This run uses the IHP SG13G2 PDK with a modified .lib file. The gates' delay, capacitance and power values were changed, so the results differ from those of the original IHP SG13G2. The other PDK files (.lef, .gds, wire RC) are unchanged.

**src/rtl/mem_stage_pkg.sv**
```systemverilog
// rtl/mem_stage_pkg.sv - shared types and widths for the memory stage
package mem_stage_pkg;
  localparam int DATA_W          = 16;
  localparam int REG_AW          = 4;
  localparam int TIMEOUT_DEFAULT = 255;

  typedef enum logic {
    IDLE = 1'b0,
    WAIT = 1'b1
  } state_e;
endpackage

```
**src/rtl/mem_stage_if.sv**
```systemverilog
// rtl/mem_stage_if.sv - data memory request/acknowledge bus
interface mem_stage_if;
  import mem_stage_pkg::*;

  logic              dmem_req;
  logic              dmem_we;
  logic [DATA_W-1:0] dmem_addr;
  logic [DATA_W-1:0] dmem_wdata;
  logic [DATA_W-1:0] dmem_rdata;
  logic              dmem_ack;

  modport master (
    output dmem_req, dmem_we, dmem_addr, dmem_wdata,
    input  dmem_rdata, dmem_ack
  );

  modport slave (
    input  dmem_req, dmem_we, dmem_addr, dmem_wdata,
    output dmem_rdata, dmem_ack
  );
endinterface

```
**src/rtl/mem_stage.sv**
```systemverilog
// rtl/mem_stage.sv - pipeline memory stage: issues loads/stores, stalls until ack or timeout
module mem_stage
  import mem_stage_pkg::*;
#(
  parameter int TIMEOUT = TIMEOUT_DEFAULT
) (
  input  logic              clk,
  input  logic              rst,
  input  logic [DATA_W-1:0] alu_result,
  input  logic [DATA_W-1:0] rdata2,
  input  logic              mem_to_reg,
  input  logic              mem_wen,
  input  logic              reg_wen,
  input  logic [REG_AW-1:0] reg_waddr,
  input  logic              jal,
  input  logic [DATA_W-1:0] next_pc,
  mem_stage_if.master       dmem,
  output logic              stall,
  output logic              wb_wen,
  output logic [REG_AW-1:0] wb_waddr,
  output logic [DATA_W-1:0] wb_wdata,
  output logic              dmem_err
);

  localparam logic [7:0] TO_LAST = 8'(TIMEOUT - 1);

  state_e            state_q;
  logic [7:0]        cnt_q;
  logic              req_q;
  logic              we_q;
  logic [DATA_W-1:0] addr_q;
  logic [DATA_W-1:0] wdata_q;
  logic              wb_wen_q;
  logic [REG_AW-1:0] wb_waddr_q;
  logic [DATA_W-1:0] wb_wdata_q;
  logic              err_q;

  logic              mem_op;
  logic              timeout_hit;
  logic              wb_wen_d;
  logic [DATA_W-1:0] wb_wdata_d;

  assign mem_op      = mem_to_reg | mem_wen;
  assign timeout_hit = (state_q == WAIT) && !dmem.dmem_ack && (cnt_q == TO_LAST);
  assign wb_wen_d    = reg_wen & ~mem_wen;
  assign wb_wdata_d  = jal ? next_pc : (mem_to_reg ? dmem.dmem_rdata : alu_result);

  // A timed-out access releases the pipeline in its last cycle so the instruction is dropped.
  always_comb begin
    stall = 1'b0;
    if (!rst) begin
      case (state_q)
        IDLE:    stall = mem_op;
        WAIT:    stall = !dmem.dmem_ack && !timeout_hit;
        default: stall = 1'b0;
      endcase
    end
  end

  always_ff @(posedge clk) begin
    if (rst) begin
      state_q    <= IDLE;
      cnt_q      <= 8'd0;
      req_q      <= 1'b0;
      we_q       <= 1'b0;
      addr_q     <= '0;
      wdata_q    <= '0;
      wb_wen_q   <= 1'b0;
      wb_waddr_q <= '0;
      wb_wdata_q <= '0;
      err_q      <= 1'b0;
    end else begin
      wb_wen_q <= 1'b0;
      case (state_q)
        IDLE: begin
          if (mem_op) begin
            req_q   <= 1'b1;
            we_q    <= mem_wen;
            addr_q  <= alu_result;
            wdata_q <= rdata2;
            cnt_q   <= 8'd0;
            state_q <= WAIT;
          end else begin
            wb_wen_q   <= wb_wen_d;
            wb_waddr_q <= reg_waddr;
            wb_wdata_q <= wb_wdata_d;
          end
        end
        WAIT: begin
          if (dmem.dmem_ack) begin
            req_q      <= 1'b0;
            wb_wen_q   <= wb_wen_d;
            wb_waddr_q <= reg_waddr;
            wb_wdata_q <= wb_wdata_d;
            state_q    <= IDLE;
          end else if (cnt_q == TO_LAST) begin
            req_q   <= 1'b0;
            err_q   <= 1'b1;
            state_q <= IDLE;
          end else begin
            cnt_q <= cnt_q + 8'd1;
          end
        end
        default: state_q <= IDLE;
      endcase
    end
  end

  assign dmem.dmem_req   = req_q;
  assign dmem.dmem_we    = we_q;
  assign dmem.dmem_addr  = addr_q;
  assign dmem.dmem_wdata = wdata_q;
  assign wb_wen          = wb_wen_q;
  assign wb_waddr        = wb_waddr_q;
  assign wb_wdata        = wb_wdata_q;
  assign dmem_err        = err_q;

endmodule

```
**src/flat_wrapper.sv**
```systemverilog
// flat-port wrapper written by rule: the top's interface ports become plain ports
module mem_stage_flat import mem_stage_pkg::*;
#(
  parameter int TIMEOUT = TIMEOUT_DEFAULT
)
  (clk, rst, alu_result, rdata2, mem_to_reg, mem_wen, reg_wen, reg_waddr, jal, next_pc, stall, wb_wen, wb_waddr, wb_wdata, dmem_err, dmem_dmem_req, dmem_dmem_we, dmem_dmem_addr, dmem_dmem_wdata, dmem_dmem_rdata, dmem_dmem_ack);
  mem_stage_if dmem_i ();
  input  logic clk;
  input  logic rst;
  input  logic [DATA_W-1:0] alu_result;
  input  logic [DATA_W-1:0] rdata2;
  input  logic mem_to_reg;
  input  logic mem_wen;
  input  logic reg_wen;
  input  logic [REG_AW-1:0] reg_waddr;
  input  logic jal;
  input  logic [DATA_W-1:0] next_pc;
  output logic stall;
  output logic wb_wen;
  output logic [REG_AW-1:0] wb_waddr;
  output logic [DATA_W-1:0] wb_wdata;
  output logic dmem_err;
  output wire logic [$bits(dmem_i.dmem_req)-1:0] dmem_dmem_req;
  output wire logic [$bits(dmem_i.dmem_we)-1:0] dmem_dmem_we;
  output wire logic [$bits(dmem_i.dmem_addr)-1:0] dmem_dmem_addr;
  output wire logic [$bits(dmem_i.dmem_wdata)-1:0] dmem_dmem_wdata;
  input wire logic [$bits(dmem_i.dmem_rdata)-1:0] dmem_dmem_rdata;
  input wire logic [$bits(dmem_i.dmem_ack)-1:0] dmem_dmem_ack;
  assign dmem_dmem_req = dmem_i.dmem_req;
  assign dmem_dmem_we = dmem_i.dmem_we;
  assign dmem_dmem_addr = dmem_i.dmem_addr;
  assign dmem_dmem_wdata = dmem_i.dmem_wdata;
  assign dmem_i.dmem_rdata = dmem_dmem_rdata;
  assign dmem_i.dmem_ack = dmem_dmem_ack;
  mem_stage #(.TIMEOUT(TIMEOUT)) u_core (.clk(clk), .rst(rst), .alu_result(alu_result), .rdata2(rdata2), .mem_to_reg(mem_to_reg), .mem_wen(mem_wen), .reg_wen(reg_wen), .reg_waddr(reg_waddr), .jal(jal), .next_pc(next_pc), .dmem(dmem_i), .stall(stall), .wb_wen(wb_wen), .wb_waddr(wb_waddr), .wb_wdata(wb_wdata), .dmem_err(dmem_err));
endmodule
```
**config.mk**
```make
export PLATFORM = ihp-sg13g2
export DESIGN_NAME = mem_stage_flat
export DESIGN_NICKNAME = d
export VERILOG_FILES = /design/src/rtl/mem_stage_pkg.sv /design/src/rtl/mem_stage_if.sv /design/src/rtl/mem_stage.sv /design/src/flat_wrapper.sv
export SDC_FILE = /design/constraint.sdc
export NUM_CORES = 1
export LEC_CHECK = 0
export ABC_AREA = 1
export BUFFER_PORTS_ARGS = -buffer_cell sg13g2_buf_2
export CORE_ASPECT_RATIO = 1.5
export CORE_MARGIN = 25
export CORE_UTILIZATION = 51
export CTS_CLUSTER_DIAMETER = 40
export CTS_CLUSTER_SIZE = 5
export DETAILED_ROUTE_END_ITERATION = 16
export GPL_TIMING_DRIVEN = 0
export LIB_FILES = /design/modified/sg13g2_stdcell_typ_1p20V_25C.lib
export PLACE_DENSITY = 0.85
export RECOVER_POWER = 100
export SYNTH_ARGS = -nofsm -noshare
export SYNTH_HDL_FRONTEND = slang
export SYNTH_SLANG_ARGS = --single-unit
```
**constraint.sdc**
```tcl
create_clock -name clk -period 1.1 [get_ports clk]
set_input_delay 0.33 -clock clk [delete_from_list [all_inputs] [get_ports clk]]
set_output_delay 0.33 -clock clk [all_outputs]
set_load 0.02 [all_outputs]
```
**ihp-sg13g2_excerpts/config.mk**
```make
# Some lines of ihp-sg13g2/config.mk
# The design's config.mk overrides what is set with ?=.
export DONT_USE_CELLS += \
sg13g2_lgcp_1 \
sg13g2_sighold \
sg13g2_slgcp_1 \
sg13g2_dfrbp_2
export CORE_MARGIN ?= 17.5
export PLACE_DENSITY ?= 0.65
export MIN_ROUTING_LAYER    ?= Metal2
export MAX_ROUTING_LAYER    ?= Metal5
```
**ihp-sg13g2_excerpts/tech.lef**
```lef
# Some lines of ihp-sg13g2/lef/sg13g2_tech.lef
LAYER Metal1
  TYPE ROUTING ;
  DIRECTION HORIZONTAL ;
  PITCH 0.42 ;
  WIDTH 0.16 ;
END Metal1
LAYER Metal2
  TYPE ROUTING ;
  DIRECTION VERTICAL ;
  PITCH 0.48 ;
  WIDTH 0.20 ;
END Metal2
LAYER Metal3
  TYPE ROUTING ;
  DIRECTION HORIZONTAL ;
  PITCH 0.42 ;
  WIDTH 0.20 ;
END Metal3
LAYER Metal4
  TYPE ROUTING ;
  DIRECTION VERTICAL ;
  PITCH 0.48 ;
  WIDTH 0.20 ;
END Metal4
LAYER Metal5
  TYPE ROUTING ;
  DIRECTION HORIZONTAL ;
  PITCH 0.42 ;
  WIDTH 0.20 ;
END Metal5
# Some lines of ihp-sg13g2/lef/sg13g2_stdcell.lef
SITE CoreSite
  CLASS CORE ;
  SIZE 0.48 BY 3.78 ;
END CoreSite
```
**ihp-sg13g2_excerpts/setRC.tcl**
```tcl
# Some lines of ihp-sg13g2/setRC.tcl
# kohm/um and pF/um, for estimates until the routed wires are extracted.
set_layer_rc -layer Metal2 -resistance 2.53519E-03 -capacitance 1.69121E-04
set_layer_rc -layer Metal3 -resistance 1.54329E-03 -capacitance 1.82832E-04
set_layer_rc -layer Metal4 -resistance 6.31424E-04 -capacitance 1.66454E-04
set_layer_rc -layer Metal5 -resistance 6.84051E-04 -capacitance 8.57431E-05
set_wire_rc -signal -resistance 2.07259E-03 -capacitance 1.73072E-04
set_wire_rc -clock -resistance 2.48603E-03 -capacitance 1.44812E-04
```
**ihp-sg13g2_excerpts/modified/cells.lib**
```liberty
/* modified .lib: these are not the original PDK's values */
/* Excerpt of the modified library that the flow read. Cells: for some kinds of gate, the type with
   the most instances after synthesis of run 1. It also covers part of the worst setup path after
   layout of run 1. Some of that path's arcs have their delay table, with only the index points near
   the path's slews and loads. The other tables are samples, cut to their first index points.
   Everything else is left out. */
/* /design/modified/sg13g2_stdcell_typ_1p20V_25C.lib (modified) */
library (sg13g2_stdcell_typ_1p20V_25C) {
  delay_model : table_lookup;
  capacitive_load_unit (1,pf);
  leakage_power_unit : "1pW";
  time_unit : "1ns";
  voltage_unit : "1V";
  nom_voltage : 1.2;
  power_lut_template (POWER_7x7ds1) {
    variable_1 : input_transition_time;
    variable_2 : total_output_net_capacitance;
  }
  lu_table_template (TIMING_DELAY_7x7ds1) {
    variable_1 : input_net_transition;
    variable_2 : total_output_net_capacitance;
  }
  power_lut_template (passive_POWER_7x1ds1) {
    variable_1 : input_transition_time;
  }
  cell (sg13g2_a21oi_1) {
    area : 9.072;
    cell_leakage_power : 153.399;
    pin (Y) {
      direction : "output";
      function : "!((A1*A2)+B1)";
      internal_power () {
        related_pin : "B1";
        rise_power (POWER_7x7ds1) {
          index_1 ("0.0186, 0.0966, 0.174");
          index_2 ("0.001, 0.0234");
          values ( \
            "0.00182997, 0.00219508", \
            "0.00178146, 0.00199201", \
            "0.00190712, 0.00192954" \
          );
        }
      }
    }
    pin (A1) {
      direction : "input";
      capacitance : 0.00373726;
      rise_capacitance : 0.00370254;
      fall_capacitance : 0.00377198;
    }
    pin (A2) {
      direction : "input";
      capacitance : 0.00378137;
      rise_capacitance : 0.00383882;
      fall_capacitance : 0.00372392;
    }
    pin (B1) {
      direction : "input";
      capacitance : 0.00356908;
      rise_capacitance : 0.00365651;
      fall_capacitance : 0.00348166;
    }
  }
  cell (sg13g2_a21oi_2) {
    area : 14.5152;
    pin (Y) {
      direction : "output";
      function : "!((A1*A2)+B1)";
      timing () {
        related_pin : "A2";
        timing_sense : negative_unate;
        timing_type : combinational;
        cell_fall (TIMING_DELAY_7x7ds1) {
          index_1 ("0.0186, 0.0966");
          index_2 ("0.001, 0.0468, 0.078");
          values ( \
            "0.0366526, 0.124132, 0.181859", \
            "0.0618305, 0.157781, 0.215965" \
          );
        }
      }
    }
    pin (A1) {
      direction : "input";
      capacitance : 0.00720817;
      rise_capacitance : 0.00714006;
      fall_capacitance : 0.00727627;
    }
    pin (A2) {
      direction : "input";
      capacitance : 0.00753955;
      rise_capacitance : 0.00765249;
      fall_capacitance : 0.00742661;
    }
    pin (B1) {
      direction : "input";
      capacitance : 0.00699374;
      rise_capacitance : 0.00716925;
      fall_capacitance : 0.00681821;
    }
  }
  cell (sg13g2_buf_1) {
    area : 7.2576;
    cell_leakage_power : 163.269;
    pin (X) {
      direction : "output";
      function : "A";
    }
    pin (A) {
      direction : "input";
      capacitance : 0.00285187;
      rise_capacitance : 0.00288884;
      fall_capacitance : 0.0028149;
    }
  }
  cell (sg13g2_buf_8) {
    area : 23.5872;
    pin (X) {
      direction : "output";
      function : "A";
      timing () {
        related_pin : "A";
        timing_sense : positive_unate;
        timing_type : combinational;
        cell_fall (TIMING_DELAY_7x7ds1) {
          index_1 ("0.0186, 0.0966, 0.174");
          index_2 ("0.001, 0.1872");
          values ( \
            "0.0699753, 0.142728", \
            "0.11122, 0.185316", \
            "0.13868, 0.215178" \
          );
        }
      }
    }
    pin (A) {
      direction : "input";
      capacitance : 0.0107929;
      rise_capacitance : 0.0109732;
      fall_capacitance : 0.0106126;
    }
  }
  cell (sg13g2_dfrbpq_1) {
    area : 48.9888;
    cell_leakage_power : 770.879;
    pin (Q) {
      direction : "output";
      function : "IQ";
    }
    pin (CLK) {
      direction : "input";
      capacitance : 0.00318513;
      rise_capacitance : 0.00341475;
      fall_capacitance : 0.00291724;
      internal_power () {
        rise_power (passive_POWER_7x1ds1) {
          index_1 ("0.0186, 0.0966, 0.174");
          values ( \
            "0.00673855, 0.0065029, 0.00651901" \
          );
        }
      }
    }
    pin (D) {
      direction : "input";
      capacitance : 0.00163256;
      rise_capacitance : 0.00162096;
      fall_capacitance : 0.00164418;
    }
    pin (RESET_B) {
      direction : "input";
      capacitance : 0.00584966;
      rise_capacitance : 0.00586108;
      fall_capacitance : 0.00584014;
    }
    ff (IQ,IQN) {
      clear : "RESET_B'";
      clocked_on : "CLK";
      next_state : "D";
    }
  }
  cell (sg13g2_dfrbpq_2) {
    area : 50.8032;
    pin (Q) {
      direction : "output";
      function : "IQ";
      timing () {
        related_pin : "CLK";
        timing_sense : non_unate;
        timing_type : rising_edge;
        cell_rise (TIMING_DELAY_7x7ds1) {
          index_1 ("0.0186, 0.0966");
          index_2 ("0.001, 0.0468");
          values ( \
            "0.167479, 0.239245", \
            "0.205028, 0.276785" \
          );
        }
      }
    }
    pin (CLK) {
      direction : "input";
      capacitance : 0.00319592;
      rise_capacitance : 0.00342593;
      fall_capacitance : 0.00292757;
    }
    pin (D) {
      direction : "input";
      capacitance : 0.00163677;
      rise_capacitance : 0.00162533;
      fall_capacitance : 0.00164823;
    }
    pin (RESET_B) {
      direction : "input";
      capacitance : 0.00590033;
      rise_capacitance : 0.00591224;
      fall_capacitance : 0.0058904;
    }
    ff (IQ,IQN) {
      clear : "RESET_B'";
      clocked_on : "CLK";
      next_state : "D";
    }
  }
  cell (sg13g2_inv_1) {
    area : 5.4432;
    cell_leakage_power : 88.2045;
    pin (Y) {
      direction : "output";
      function : "!(A)";
      timing () {
        related_pin : "A";
        timing_sense : negative_unate;
        timing_type : combinational;
        cell_rise (TIMING_DELAY_7x7ds1) {
          index_1 ("0.0186, 0.0966, 0.174");
          index_2 ("0.001, 0.0234, 0.039");
          values ( \
            "0.0160405, 0.0662196, 0.0999469", \
            "0.0310701, 0.0993556, 0.134427", \
            "0.0385783, 0.125603, 0.164765" \
          );
        }
      }
    }
    pin (A) {
      direction : "input";
      capacitance : 0.00341227;
      rise_capacitance : 0.00347385;
      fall_capacitance : 0.00335069;
    }
  }
  cell (sg13g2_nand2_1) {
    area : 7.2576;
    cell_leakage_power : 70.6837;
    pin (Y) {
      direction : "output";
      function : "!(A*B)";
    }
    pin (A) {
      direction : "input";
      capacitance : 0.00334768;
      rise_capacitance : 0.00339606;
      fall_capacitance : 0.0032993;
    }
    pin (B) {
      direction : "input";
      capacitance : 0.00345462;
      rise_capacitance : 0.00359139;
      fall_capacitance : 0.00331783;
    }
  }
  cell (sg13g2_nand2_2) {
    area : 10.8864;
    pin (Y) {
      direction : "output";
      function : "!(A*B)";
      timing () {
        related_pin : "B";
        timing_sense : negative_unate;
        timing_type : combinational;
        cell_fall (TIMING_DELAY_7x7ds1) {
          index_1 ("0.0186, 0.0966");
          index_2 ("0.001, 0.0468");
          values ( \
            "0.0315274, 0.125194", \
            "0.0539142, 0.159944" \
          );
        }
      }
    }
    pin (A) {
      direction : "input";
      capacitance : 0.00648628;
      rise_capacitance : 0.0065937;
      fall_capacitance : 0.00637887;
    }
    pin (B) {
      direction : "input";
      capacitance : 0.00662723;
      rise_capacitance : 0.00690468;
      fall_capacitance : 0.00634978;
    }
  }
  cell (sg13g2_nor2_1) {
    area : 7.2576;
    cell_leakage_power : 83.7527;
    pin (Y) {
      direction : "output";
      function : "!(A+B)";
    }
    pin (A) {
      direction : "input";
      capacitance : 0.00325353;
      rise_capacitance : 0.00322303;
      fall_capacitance : 0.00328402;
    }
    pin (B) {
      direction : "input";
      capacitance : 0.00312339;
      rise_capacitance : 0.00320226;
      fall_capacitance : 0.00304451;
    }
  }
  cell (sg13g2_nor2_2) {
    area : 10.8864;
    pin (Y) {
      direction : "output";
      function : "!(A+B)";
      timing () {
        related_pin : "B";
        timing_sense : negative_unate;
        timing_type : combinational;
        cell_rise (TIMING_DELAY_7x7ds1) {
          index_1 ("0.0186, 0.0966, 0.174");
          index_2 ("0.001, 0.0234");
          values ( \
            "0.0273336, 0.0873991", \
            "0.0453947, 0.117253", \
            "0.0546885, 0.142219" \
          );
        }
        cell_fall (TIMING_DELAY_7x7ds1) {
          index_1 ("0.0186, 0.0966, 0.174");
          index_2 ("0.001, 0.0234");
          values ( \
            "0.0173862, 0.0418972", \
            "0.0339973, 0.0766038", \
            "0.042752, 0.0993203" \
          );
        }
      }
    }
    pin (A) {
      direction : "input";
      capacitance : 0.00620955;
      rise_capacitance : 0.00616063;
      fall_capacitance : 0.00625847;
    }
    pin (B) {
      direction : "input";
      capacitance : 0.00599662;
      rise_capacitance : 0.0061537;
      fall_capacitance : 0.00583954;
    }
  }
  cell (sg13g2_o21ai_1) {
    area : 9.072;
    cell_leakage_power : 129.173;
    pin (Y) {
      direction : "output";
      function : "!((A1+A2)*B1)";
      timing () {
        related_pin : "A1";
        timing_sense : negative_unate;
        timing_type : combinational;
        cell_rise (TIMING_DELAY_7x7ds1) {
          index_1 ("0.0186, 0.0966");
          index_2 ("0.001, 0.0234");
          values ( \
            "0.0528048, 0.176665", \
            "0.0753252, 0.202265" \
          );
        }
      }
      internal_power () {
        related_pin : "B1";
        rise_power (POWER_7x7ds1) {
          index_1 ("0.0186, 0.0966");
          index_2 ("0.001, 0.0234");
          values ( \
            "0.00167436, 0.0021821", \
            "0.00152273, 0.00194875" \
          );
        }
      }
    }
    pin (A1) {
      direction : "input";
      capacitance : 0.00370871;
      rise_capacitance : 0.0038106;
      fall_capacitance : 0.00360681;
    }
    pin (A2) {
      direction : "input";
      capacitance : 0.00367466;
      rise_capacitance : 0.00388029;
      fall_capacitance : 0.00346903;
    }
    pin (B1) {
      direction : "input";
      capacitance : 0.00353059;
      rise_capacitance : 0.00362958;
      fall_capacitance : 0.0034316;
    }
  }
  cell (sg13g2_tiehi) {
    area : 7.2576;
    cell_leakage_power : 90.5831;
    pin (L_HI) {
      direction : "output";
      function : "1";
    }
  }
}
```
(results with the modified .lib)
== Yosys cells after proc, flatten, opt, wreduce, memory -nomap -nowiden ==
Cells that the tools add are included.

* Multipliers: 0
* Div/mod/pow operators: 0
* $lt $le $gt $ge: 0
* $add $sub $neg: 1
* Shift operators: 0
* Muxes and demuxes: 25
* Bitwise operators: 5
* Equality and inequality tests: 7
* Reduce and logical (&&, ||, !) cells: 10

{| class="wikitable"
|+ Operators with widths
! kind !! number
|-
| two-way mux 16 bit || 4
|-
| one-hot mux 16 bit (2 select lines) || 1
|-
| two-way mux 8 bit || 3
|-
| one-hot mux 8 bit (2 select lines) || 1
|-
| two-way mux 1 bit || 9
|-
| adder 8 x 1 -> 8 bit, second input constant || 1
|-
| == test 8 bit, second input constant || 1
|-
| two-way mux 4 bit || 2
|-
| != test 2 bit, second input constant || 4
|-
| one-hot mux 1 bit (2 select lines) || 4
|-
| one-hot mux 4 bit (2 select lines) || 1
|-
| AND reduction 2 bit || 3
|-
| AND reduction 3 bit || 2
|-
| logical AND 1 bit || 3
|-
| != test 3 bit, second input constant || 1
|-
| NOT 1 bit || 3
|-
| zero test 1 bit || 2
|-
| != test 2 x 1 -> 1 bit, second input constant || 1
|-
| bitwise AND 1 bit || 1
|-
| bitwise OR 1 bit || 1
|}

* Bits in writable memories: 0
* ROM bits: 0
* Latch bits: 0
* Memories kept: 0
* Bits in registers: 65
* Output and inout bits: 57
* Logic and storage cells: 58
* Bits of input ports: 75

== Logic depth before layout (Yosys ltp) ==
Gate-level depths: netlist of run 1.

* Depth after elaboration: 7
* Depth in mapped cells: 10
* Depth with buffers taken out: 9

== Worst setup path after synthesis of run 1 ==
Ideal clock, no wire load.

* Path kind: input -> output
* Start: input dmem_dmem_ack
* End: output stall
* Stages on the path: 5
* Data arrival time: 0.738 ns
* Required time: 0.770 ns
* Slack: 0.032 ns
* Path buffers: 0
* Cells stage by stage: nor2_2 inv_1 a21oi_1 nor2_1 nor2_1

* Word-level cells in the longest chain between the ends: 7

{| class="wikitable"
|+ Ends and longest elaborated chain
! item !! RTL line !! text
|-
| start: declaration || flat_wrapper.sv:28 || <nowiki>input wire logic [$bits(dmem_i.dmem_ack)-1:0] dmem_dmem_ack;</nowiki>
|-
| zero test 1 bit (*) || mem_stage.sv:44, mem_stage.sv:54 ||
|-
| logical AND 1 bit (2 in series) || mem_stage.sv:44 || <nowiki>assign timeout_hit = (state_q == WAIT) && !dmem.dmem_ack && (cnt_q == TO_LAST);</nowiki>
|-
| zero test 1 bit || mem_stage.sv:54 || <nowiki>WAIT: stall = !dmem.dmem_ack && !timeout_hit;</nowiki>
|-
| logical AND 1 bit (*) || mem_stage.sv:54 ||
|-
| one-hot mux 1 bit (2 select lines) (*) || mem_stage.sv:52 || <nowiki>case (state_q)</nowiki>
|-
| two-way mux 1 bit (*) || mem_stage.sv:51 || <nowiki>if (!rst) begin</nowiki>
|-
| end: declaration || flat_wrapper.sv:18 || <nowiki>output logic stall;</nowiki>
|}

Mark *: on every way between the ends. The rest lies on a longest branch, timed or not.

== Worst setup path in the final report of run 1 ==
* Start: register u_core.cnt_q[7]
* End: output stall

* Word-level cells in the longest chain between the ends: 6

{| class="wikitable"
|+ Ends and longest elaborated chain
! item !! RTL line !! text
|-
| start: declaration || mem_stage.sv:28 || <nowiki>logic [7:0] cnt_q;</nowiki>
|-
| start signal: assignment || mem_stage.sv:101 || <nowiki>cnt_q <= cnt_q + 8'd1;</nowiki>
|-
| == test 8 bit || mem_stage.sv:44 ||
|-
| logical AND 1 bit || mem_stage.sv:44 ||
|-
| zero test 1 bit || mem_stage.sv:54 ||
|-
| logical AND 1 bit || mem_stage.sv:54 ||
|-
| one-hot mux 1 bit (2 select lines) || mem_stage.sv:52 ||
|-
| two-way mux 1 bit || mem_stage.sv:51 ||
|}

No other way between the ends.

== Use of the excerpt's cells after synthesis of run 1 ==
{| class="wikitable"
|+ Cells by type
! library cell !! number !! total area (um^2)
|-
| o21ai_1 || 87 || 789.3
|-
| dfrbpq_1 || 65 || 3184.3
|-
| inv_1 || 60 || 326.6
|-
| a21oi_1 || 59 || 535.2
|-
| nand2_1 || 34 || 246.8
|-
| nor2_1 || 27 || 196.0
|-
| buf_1 || 12 || 87.1
|-
| nor2_2 || 5 || 54.4
|-
| nand2_2 || 3 || 32.7
|-
| buf_8 || 2 || 47.2
|-
| tiehi || 1 || 7.3
|-
| other types (9) || 36 || 361.0
|-
| total || 391 || 5867.7
|}

== Cell delays on the worst setup path of the routed design of run 1 ==
Loads are pin plus wire capacitance. Wire resistance can move a delay away from a plain table lookup.

* Path kind: register -> output
* Launch clock arrival: 0.4114 ns

{| class="wikitable"
|+ Arc by arc
! library cell !! timing arc !! edges !! wire delay to the input (ns) !! input slew (ns) !! fanout !! output load (pF) !! cell delay (ns) !! arrival at the output (ns)
|-
| dfrbpq_2 || CLK to Q || rise to rise || 0.0000 || 0.0418 || 3 || 0.0222 || 0.2115 || 0.6229
|-
| nand2_2 || B to Y || rise to fall || 0.0005 || 0.0570 || 1 || 0.0119 || 0.0662 || 0.6896
|-
| nor2_2 || B to Y || fall to rise || 0.0002 || 0.0459 || 2 || 0.0188 || 0.0846 || 0.7744
|-
| a21oi_2 || A2 to Y || rise to fall || 0.0004 || 0.0841 || 2 || 0.0116 || 0.0796 || 0.8544
|-
| nor2_2 || B to Y || fall to rise || 0.0001 || 0.0527 || 2 || 0.0114 || 0.0654 || 0.9199
|-
| nor2_2 || B to Y || rise to fall || 0.0001 || 0.0591 || 1 || 0.0116 || 0.0419 || 0.9619
|-
| buf_8 || A to X || fall to fall || 0.0001 || 0.0394 || 1 || 0.0223 || 0.0892 || 1.0513
|}

* Data arrival time: 1.0516 ns
* Required time: 0.7700 ns
* Slack: -0.2816 ns

(results with the modified .lib)
==> impl_metrics.tcl, run 1 <==
set metrics [dict create \
    status "complete, but fails checks" \
    violations "fanout limit, setup timing" \
    place_area_um2 7684 \
    drv_cap 0 \
    setup_ws_ps -281.6 \
    power_density_nw_per_um2 533.3 \
    crit_family "simple AND/OR/NAND/NOR gates" \
    grt_first_pass_wirelength_um 24460 \
    clock_latency_ps 410 \
    cts_hold_buffers 0 \
    numCtsBuffers 17 \
    drt-metal2-wl_um 10570 \
    drc_errors 0 \
    synth_mux_area_frac 0 \
    vias_per_cell 5.788 \
    start_kind "flip-flop" \
    ys_ff_latch 65 \
    layout_common_cells "buf_2 (105), o21ai_1 (87), inv_1 (72), buf_8 (68), tiehi (65)" \
    synth_compound_area_frac 0.2276 \
    slowest_stage "dfrbpq_2" \
    grt_antenna_before_repair 0 \
    period_share 1.256 \
    netlist_instances 391 \
    syn_area_um2 5868 \
    synth_cell_types 20 \
    cp-startpoint "u_core.cnt_q[7]" \
    min_period_ps 1382 \
    cp_common_cell "nor2_2" \
    slew_headroom 0.8967 \
    nets 727 \
    wl_um 19170 \
    path_buf_inv 1 \
    antenna_left 0 \
    die_w_um 137.6 \
    cts_sinks 65 \
    grt_pass1_vias 3449 \
    drv_fanout 1 \
    fmax_ghz 0.7238 \
    vias 3849 \
    wl_metal4_um 2012 \
    track_usage 0.08883 \
    syn_area_per_cell_um2 15.01 \
    hold_violations 0 \
    min_from "rst" \
    h-tree-depth 4 \
    initial_utilization 0.5255 \
    synth_xor_area_frac 0 \
    leakagePower_nw 311.1 \
    yosys.area_share.simple 0.1246 \
    portBuffers 129 \
    setup_violations 49 \
    path_cells "nand2_2, nor2_2, a21oi_2, nor2_2, nor2_2, buf_8" \
    irDropWorstVdd_v 0.004319 \
    fp.dieH_um 181.4 \
    hpwlAfterDp_um 13250 \
    core_area_um2 11170 \
    gp_congestion 0.5450 \
    synth_comb_area_leader "compound AO/OA/AOI/OAI gates" \
    grt_max_degree 17 \
    grt_overflow_total 0 \
    wl_per_cell_um 28.82 \
    area_growth_pct 57.02 \
    rr_startpoint "u_core.cnt_q[7]" \
    arrival_ps 1050 \
    critPathRequiredTime_ps 770 \
    rsz0062_at_grt "true" \
    cts.clk_slew.worst_paths_ps 40 \
    dieArea_um2 24950 \
    antenna_cells 0 \
    hold_class "in2reg" \
    final_common_cell "buf_2" \
    io_pins 132 \
    worst-setup-path-type "reg2out" \
    num_rows 34 \
    drt_iter0_drc 316 \
    drive_gt1_frac 0.3338 \
    tightest_slew_ps 259.1 \
    first_pass_iters 5 \
    critPathCaptureType "output pin" \
    cts_root_buf "buf_4" \
    final_cell_area_um2 9214 \
    nWellTaps 0 \
    finalMaxSlewViolations 0 \
    critPathMaxStageDelay_ps 210 \
    ys.warnings.count 1 \
    cts_buffer_depth 2 \
    whs_ps 49.38 \
    skew_ps 7.533 \
    crit_fanout 3 \
    wl_metal3_um 6531 \
    synth-seq-area-share 0.5427 \
    cts_tree "done" \
]
-- synthesized netlist by cell type --
cell      number  area (um2)
o21ai_1       87       789.3
dfrbpq_1      65        3184
inv_1         60       326.6
a21oi_1       59       535.2
nand2_1       34       246.8
nor2_1        27       196.0
nand2b_1      17       154.2
buf_1         12       87.09
buf_2          6       54.43
buf_4          6       87.09
nor2_2         5       54.43
nand2_2        3       32.66
buf_8          2       47.17
nor2b_1        2       18.14
a22oi_1        1       10.85
inv_2          1       7.258
nand3_1        1       9.072
nor3_1         1       9.072
nor4_1         1       10.89
tiehi          1       7.258
-- routing by layer --
layer	vias to the layer above	global-route usage	part of all wire
Metal5	-	0	0.0026
Metal3	268	0.1157	0.34
Metal4	6	0.003592	0.10
Metal2	1792	0.2525	0.55
Metal1	1783	-	-
-- cell families after synthesis --
logic type / Yosys count
compound gates: 147
simple gates: 91
buf+inv: 87
flops: 65
other cells: 1
-- cell type report --
class                   count  area (um2)
plain buffers              26       299.4
clock buffers              17       391.9
clock inverters            15       81.65
fillers                   425        1952
inverters                  61       346.6
multi-input cells         238        2097
flip-flops and latches     65        3222
tie cells                  65       471.7
repair buffers            178        2302
-- through the flow --
stage | setup slack, ps | std cells | power (mW) | util | TNS (ps)
2_1_floorplan | 31.63 | 455 | 2.615 | - | 0
3_3_place_gp | -177.0 | 584 | 2.912 | 0.6719 | -4100
3_5_place_dp | -530.7 | 609 | 2.968 | 0.6882 | -22190
4_1_cts | -289.6 | 662 | 4.623 | 0.7553 | -783.3
5_1_grt | -371.8 | 665 | 5.131 | 0.8252 | -5854
6_report | -281.6 | 665 | 4.914 | 0.8252 | -2404
-- path summary, 6_finish.rpt --
kind                              endpoint  slack [ps]  depth (start not counted)
setup / recovery                     stall        -280                          6
hold / removal         u_core.dmem.dmem_we          50                          2
setup reg to reg           u_core.cnt_q[4]        -110                         12
hold reg to reg   u_core.dmem.dmem_addr[8]         280                          2
-- flip-flops by register name, indices dropped and copies added, names as in the netlist --
signal                  count
u_core.dmem.dmem_addr      16
u_core.dmem.dmem_wdata     16
u_core.wb_wdata            16
u_core.cnt_q                8
u_core.wb_waddr             4
u_core.dmem.dmem_req        1
u_core.dmem.dmem_we         1
u_core.dmem_err             1
u_core.state_q              1
u_core.wb_wen               1
-- power by group --
group	total [mW]	internal, mW	switching [mW]
clock	1.65	0.809	0.836
sequential	2.22	2.10	0.119
combinational	1.05	0.435	0.615
-- what timing repair did --
| action | CTS | global route |
|---|---|---|
| resized for setup | 42 | 106 |
| pin swaps | 9 | 7 |
| setup buffers | 24 | 7 |
| setup endpoints to repair | 46 | 91 |
Note: power is estimated with default switching activity, not from simulation.
==> inputs of run 2 (changes only) <==
==> constraint.sdc (replaced) <==
create_clock -name clk -period 1.1 [get_ports clk]
set_input_delay 0.33 -clock clk [delete_from_list [all_inputs] [get_ports clk]]
set_output_delay 0.33 -clock clk [all_outputs]
set_load 0.1 [all_outputs]
(results with the modified .lib)
==> impl_metrics.tcl, run 2 (synthesis results as in run 1) <==
set metrics [dict create \
    status "complete, but fails checks" \
    violations "fanout limit, setup timing" \
    first_pass_iters 5 \
    fmax_ghz 0.6815 \
    drv_fanout 1 \
    crit_family "simple AND/OR/NAND/NOR gates" \
    hold_violations 0 \
    core_area_um2 11170 \
    hpwlAfterDp_um 13120 \
    drt-metal2-wl_um 13260 \
    num_rows 34 \
    place_area_um2 7718 \
    min_from "rst" \
    antenna_left 0 \
    arrival_ps 1780 \
    area_growth_pct 82.99 \
    hold_class "in2reg" \
    rr_startpoint "u_core.cnt_q[0]" \
    min_period_ps 1467 \
    h-tree-depth 4 \
    cts_root_buf "buf_4" \
    vias_per_cell 6.733 \
    vias 4646 \
    crit_fanout 4 \
    finalMaxSlewViolations 0 \
    multi_input_area_um2 2197 \
    grt_overflow_total 0 \
    reg2reg_depth 8 \
    grt_pass1_vias 3569 \
    slowest_stage "nor2_1" \
    period_share 1.334 \
    wl_per_cell_um 39.82 \
    path_cells "buf_1, nand2_1, nor2_1, nand3_1, nand2_1, nand2_1, nand2_1, nor2_1" \
    whs_endpoint "u_core.dmem.dmem_we" \
    regArea_um2 3302 \
    critPathRequiredTime_ps 1410 \
    power_density_nw_per_um2 571.2 \
    wl_um 27480 \
    grt_antenna_before_repair 0 \
    hold_path_depth 2 \
    fp.dieH_um 181.4 \
    skew_ps 8.373 \
    numCtsBuffers 17 \
    initial_utilization 0.5255 \
    drive_gt1_frac 0.4261 \
    wl_metal3_um 8640 \
    start_kind "flip-flop" \
    dieArea_um2 24950 \
    leakagePower_nw 280.4 \
    drv_cap 0 \
    portBuffers 129 \
    fin_setup_tns_ps -10970 \
    grt_max_degree 17 \
    gp_congestion 0.5655 \
    slew_headroom 0.8950 \
    drt_iter0_drc 591 \
    track_usage 0.09917 \
    cp_common_cell "nand2_1" \
    cts_tree "done" \
    grt_first_pass_wirelength_um 26920 \
    critPathMaxStageDelay_ps 230 \
    cts_sinks 65 \
    setup_violations 74 \
    nFillCells 158 \
    r2r-end "u_core.cnt_q[6]" \
    critPathCaptureType "flip-flop" \
    path_buf_inv 1 \
    tightest_slew_ps 263.2 \
    rsz0062_at_grt "true" \
    final_common_cell "o21ai_1" \
    cts_hold_buffers 0 \
    worst-setup-path-type "reg2reg" \
    setup_ws_ps -367.4 \
    irDropWorstVdd_v 0.008302 \
    die_w_um 137.6 \
    r2r_setup_slack_ps -370 \
    final_cell_area_um2 10740 \
    cp-startpoint "u_core.cnt_q[0]" \
    antenna_cells 0 \
    cts_buffer_depth 2 \
    wl_metal4_um 5482 \
    layout_common_cells "o21ai_1 (87), buf_2 (84), inv_1 (72)" \
    nWellTaps 0 \
    io_pins 132 \
    drc_errors 0 \
    nets 752 \
    clock_latency_ps 430 \
    cts.clk_slew.worst_paths_ps 50 \
]
[run 2: changes by cell type in the layout (fill, tap and decap cells not counted), moves of 5 or more]
| cell | delta |
|---|---|
| dfrbpq_1 | -44 |
| dfrbpq_2 | +44 |
| buf_16 | +33 |
| buf_2 | -21 |
| buf_1 | +18 |
| a21oi_1 | -13 |
| a21oi_2 | +13 |
| nand2_1 | -5 |
| nand2_2 | +5 |
[run 2: through the flow]
step	power, mW	hold WS (ps)	cells	utilization	worst slack [ps]
finish	6.133	68.50	690	0.9617	-367.4
global route	6.292	34.62	690	0.9617	-446.9
CTS	5.478	36.55	657	0.8435	-324.9
detailed placement	3.522	271.8	609	0.6913	-535.1
global placement	3.467	267.8	584	0.6750	-237.8
floorplan	3.171	258.5	455	-	-118.4
[run 2: where the power goes]
group	internal (mW)	switching (mW)
logic	0.714	1.35
clock network	0.812	0.955
registers	2.13	0.178
[run 2: how the worst max path moves through the flow]
stage,end,slack [ps],cells past startpoint
final,u_core.cnt_q[6],-370,8
after global routing,stall,-450,6
after CTS,stall,-320,6
after detailed placement,u_core.dmem.dmem_addr[7],-540,10
after global placement,stall,-240,7
after floorplan,stall,-120,5
[run 2: worst reg2reg max path, stage by stage (launching register included)]
cell and delay [ps]:
dfrbpq_2 220, buf_1 180, nand2_1 190, nor2_1 230
nand3_1 180, nand2_1 90, nand2_1 120, nand2_1 90
nor2_1 50
[run 2: layer usage]
layer	global-route usage	up-vias	share of wire
Metal1	-	1839	-
Metal2	0.2852	2232	0.48
Metal3	0.1219	563	0.31
Metal4	0.01006	12	0.20
Metal5	0	-	0.0035
[run 2: layout make-up]
class                           count  area share
Buffer                             25     0.04529
Clock buffer                       17     0.03650
Clock inverter                     15    0.007604
Inverter                           61     0.03295
Multi-Input combinational cell    238      0.2046
Sequential cell                    65      0.3075
Tie cell                           65     0.04393
Timing Repair Buffer              204      0.3216
[run 2: what timing repair did]
item | in CTS | in global routing
setup buffers | 19 | 34
pin swaps | 8 | 29
endpoints found under the setup margin | 108 | 113
gates resized for setup | 212 | 99
==> inputs of run 3 (changes only) <==
CORE_MARGIN = not set   (was 25)
(results with the modified .lib)
==> impl_metrics.tcl, run 3 (synthesis results as in run 1) <==
set metrics [dict create \
    num_rows 34 \
    nFillCells 275 \
    dieArea_um2 20390 \
    core_area_um2 11170 \
    cts_root_buf "buf_4" \
    grt_overflow_total 0 \
    arrival_ps 1100 \
    drv_fanout 1 \
    cts_buffer_depth 2 \
    wl_um 20660 \
    leakagePower_nw 285.2 \
    critPathRequiredTime_ps 770 \
    setup_ws_ps -330.8 \
    h-tree-depth 4 \
    hpwlAfterDp_um 11930 \
    setup_violations 58 \
    area_growth_pct 73.87 \
    power_density_nw_per_um2 564.1 \
    nWellTaps 0 \
    min_period_ps 1431 \
    vias 4132 \
    p_int_mw 3.538 \
    fin_cells 688 \
    swShare 0.3852 \
    antenna_cells 0 \
    rsz0062_at_grt "true" \
    wl_per_cell_um 30.03 \
    cts.clk_slew.worst_paths_ps 40 \
    final_util 0.9137 \
    antenna_left 0 \
    skew_ps 5.831 \
    final_common_cell "buf_2" \
    drv_cap 0 \
    finalMaxSlewViolations 0 \
    track_usage 0.1141 \
    cts_hold_buffers 0 \
    initial_utilization 0.5255 \
    seqPwrFrac 0.397 \
    status "complete, but fails checks" \
    p_sw_mw 2.217 \
    first_pass_iters 4 \
    critPathCaptureType "output pin" \
    slew_headroom 0.8949 \
    irDropWorstVdd_v 0.005771 \
    drc_errors 0 \
    start_kind "flip-flop" \
    numCtsBuffers 17 \
    fin_setup_tns_ps -6304 \
    drive_gt1_frac 0.3997 \
    p_clk_frac 0.288 \
    fmax_ghz 0.6989 \
    period_share 1.301 \
    nets 750 \
    hold_violations 0 \
    r2r_setup_slack_ps -240 \
    io_pins 132 \
    grt_first_pass_wirelength_um 25640 \
    cts_sinks 65 \
    grt_max_degree 17 \
    clock_latency_ps 420 \
    cts_tree "done" \
    combPwrFrac 0.314 \
    place_inst 609 \
    drt_iter0_drc 431 \
    vias_per_cell 6.006 \
    crit_fanout 3 \
    violations "fanout limit, setup timing" \
    dp_slack_ps -537.0 \
    finalPower_mw 5.755 \
    gp_congestion 0.5589 \
    grt_pass1_vias 3562 \
    layout_common_cells "buf_2 (88), o21ai_1 (87), inv_1 (72), buf_8 (66)" \
    hold_class "in2reg" \
    die_w_um 122.6 \
    grt_antenna_before_repair 0 \
    portBuffers 129 \
    fp.dieH_um 166.4 \
    tightest_slew_ps 263.5 \
    worst-setup-path-type "reg2out" \
]
==> run 3: changes by cell type in the layout (fill, tap and decap cells not counted), moves of 5 or more <==
cell	before	now
a21oi_2	14	5
buf_4	5	10
nand2_2	12	7
buf_16	34	21
a21oi_1	45	54
nand2_1	25	30
==> run 3: cell type report <==
cell class | instances | area, um2 | area share
clock buffers | 17 | 391.9 | 0.03841
multi-input cells | 238 | 2123 | 0.2081
tie cells | 65 | 471.7 | 0.04624
flip-flops and latches | 65 | 3302 | 0.3237
inverters | 61 | 342.9 | 0.03361
repair buffers | 201 | 3153 | 0.3091
clock inverters | 15 | 81.65 | 0.008003
plain buffers | 26 | 335.7 | 0.03290
==> run 3: final timing paths <==
check	start	end	depth (start not counted)
max reg2reg	u_core.state_q	u_core.cnt_q[0]	14
min	rst	u_core.dmem.dmem_we	2
max	u_core.cnt_q[5]	stall	6
min reg2reg	u_core.dmem.dmem_wdata[8]	u_core.dmem.dmem_wdata[8]	2
==> run 3: critical path: stages (launching register included) <==
cell      delay [ps]
dfrbpq_2         200
nand2_2           70
nor2_2            80
a21oi_2           80
nor2_2            80
nor2_2            40
buf_8            120
==> run 3: stage by stage <==
stage / hold WS [ps] / instance area, um2
6_report: 53.98 / 10200
3_5_place_dp: 270.3 / 7718
3_3_place_gp: 267.8 / 7537
4_1_cts: 46.08 / 9451
5_1_grt: 10.52 / 10200
2_1_floorplan: 258.5 / 6367
==> run 3: timing repair <==
action	4_1_cts	5_1_grt
resized for setup	214	50
setup endpoints to repair	109	111
pin swaps	5	9
setup buffers	23	28
==> run 3: power groups by stage <==
stage | clock network (mW) | logic, mW | registers (mW)
final | 1.66 | 1.81 | 2.29
after global routing | 1.76 | 1.89 | 2.30
after CTS | 1.63 | 1.58 | 2.25
after detailed placement | 0 | 1.33 | 2.19
after global placement | 0 | 1.28 | 2.18
after floorplan | 0 | 0.352 | 2.82
==> run 3: layer usage <==
layer	GRT usage	part of all wire	routed length [um]	vias up
Metal1	-	-	-	1828
Metal2	0.3380	0.53	10940	1934
Metal3	0.1354	0.33	6854	366
Metal4	0.01160	0.14	2844	4
Metal5	0	0.00092	19	-
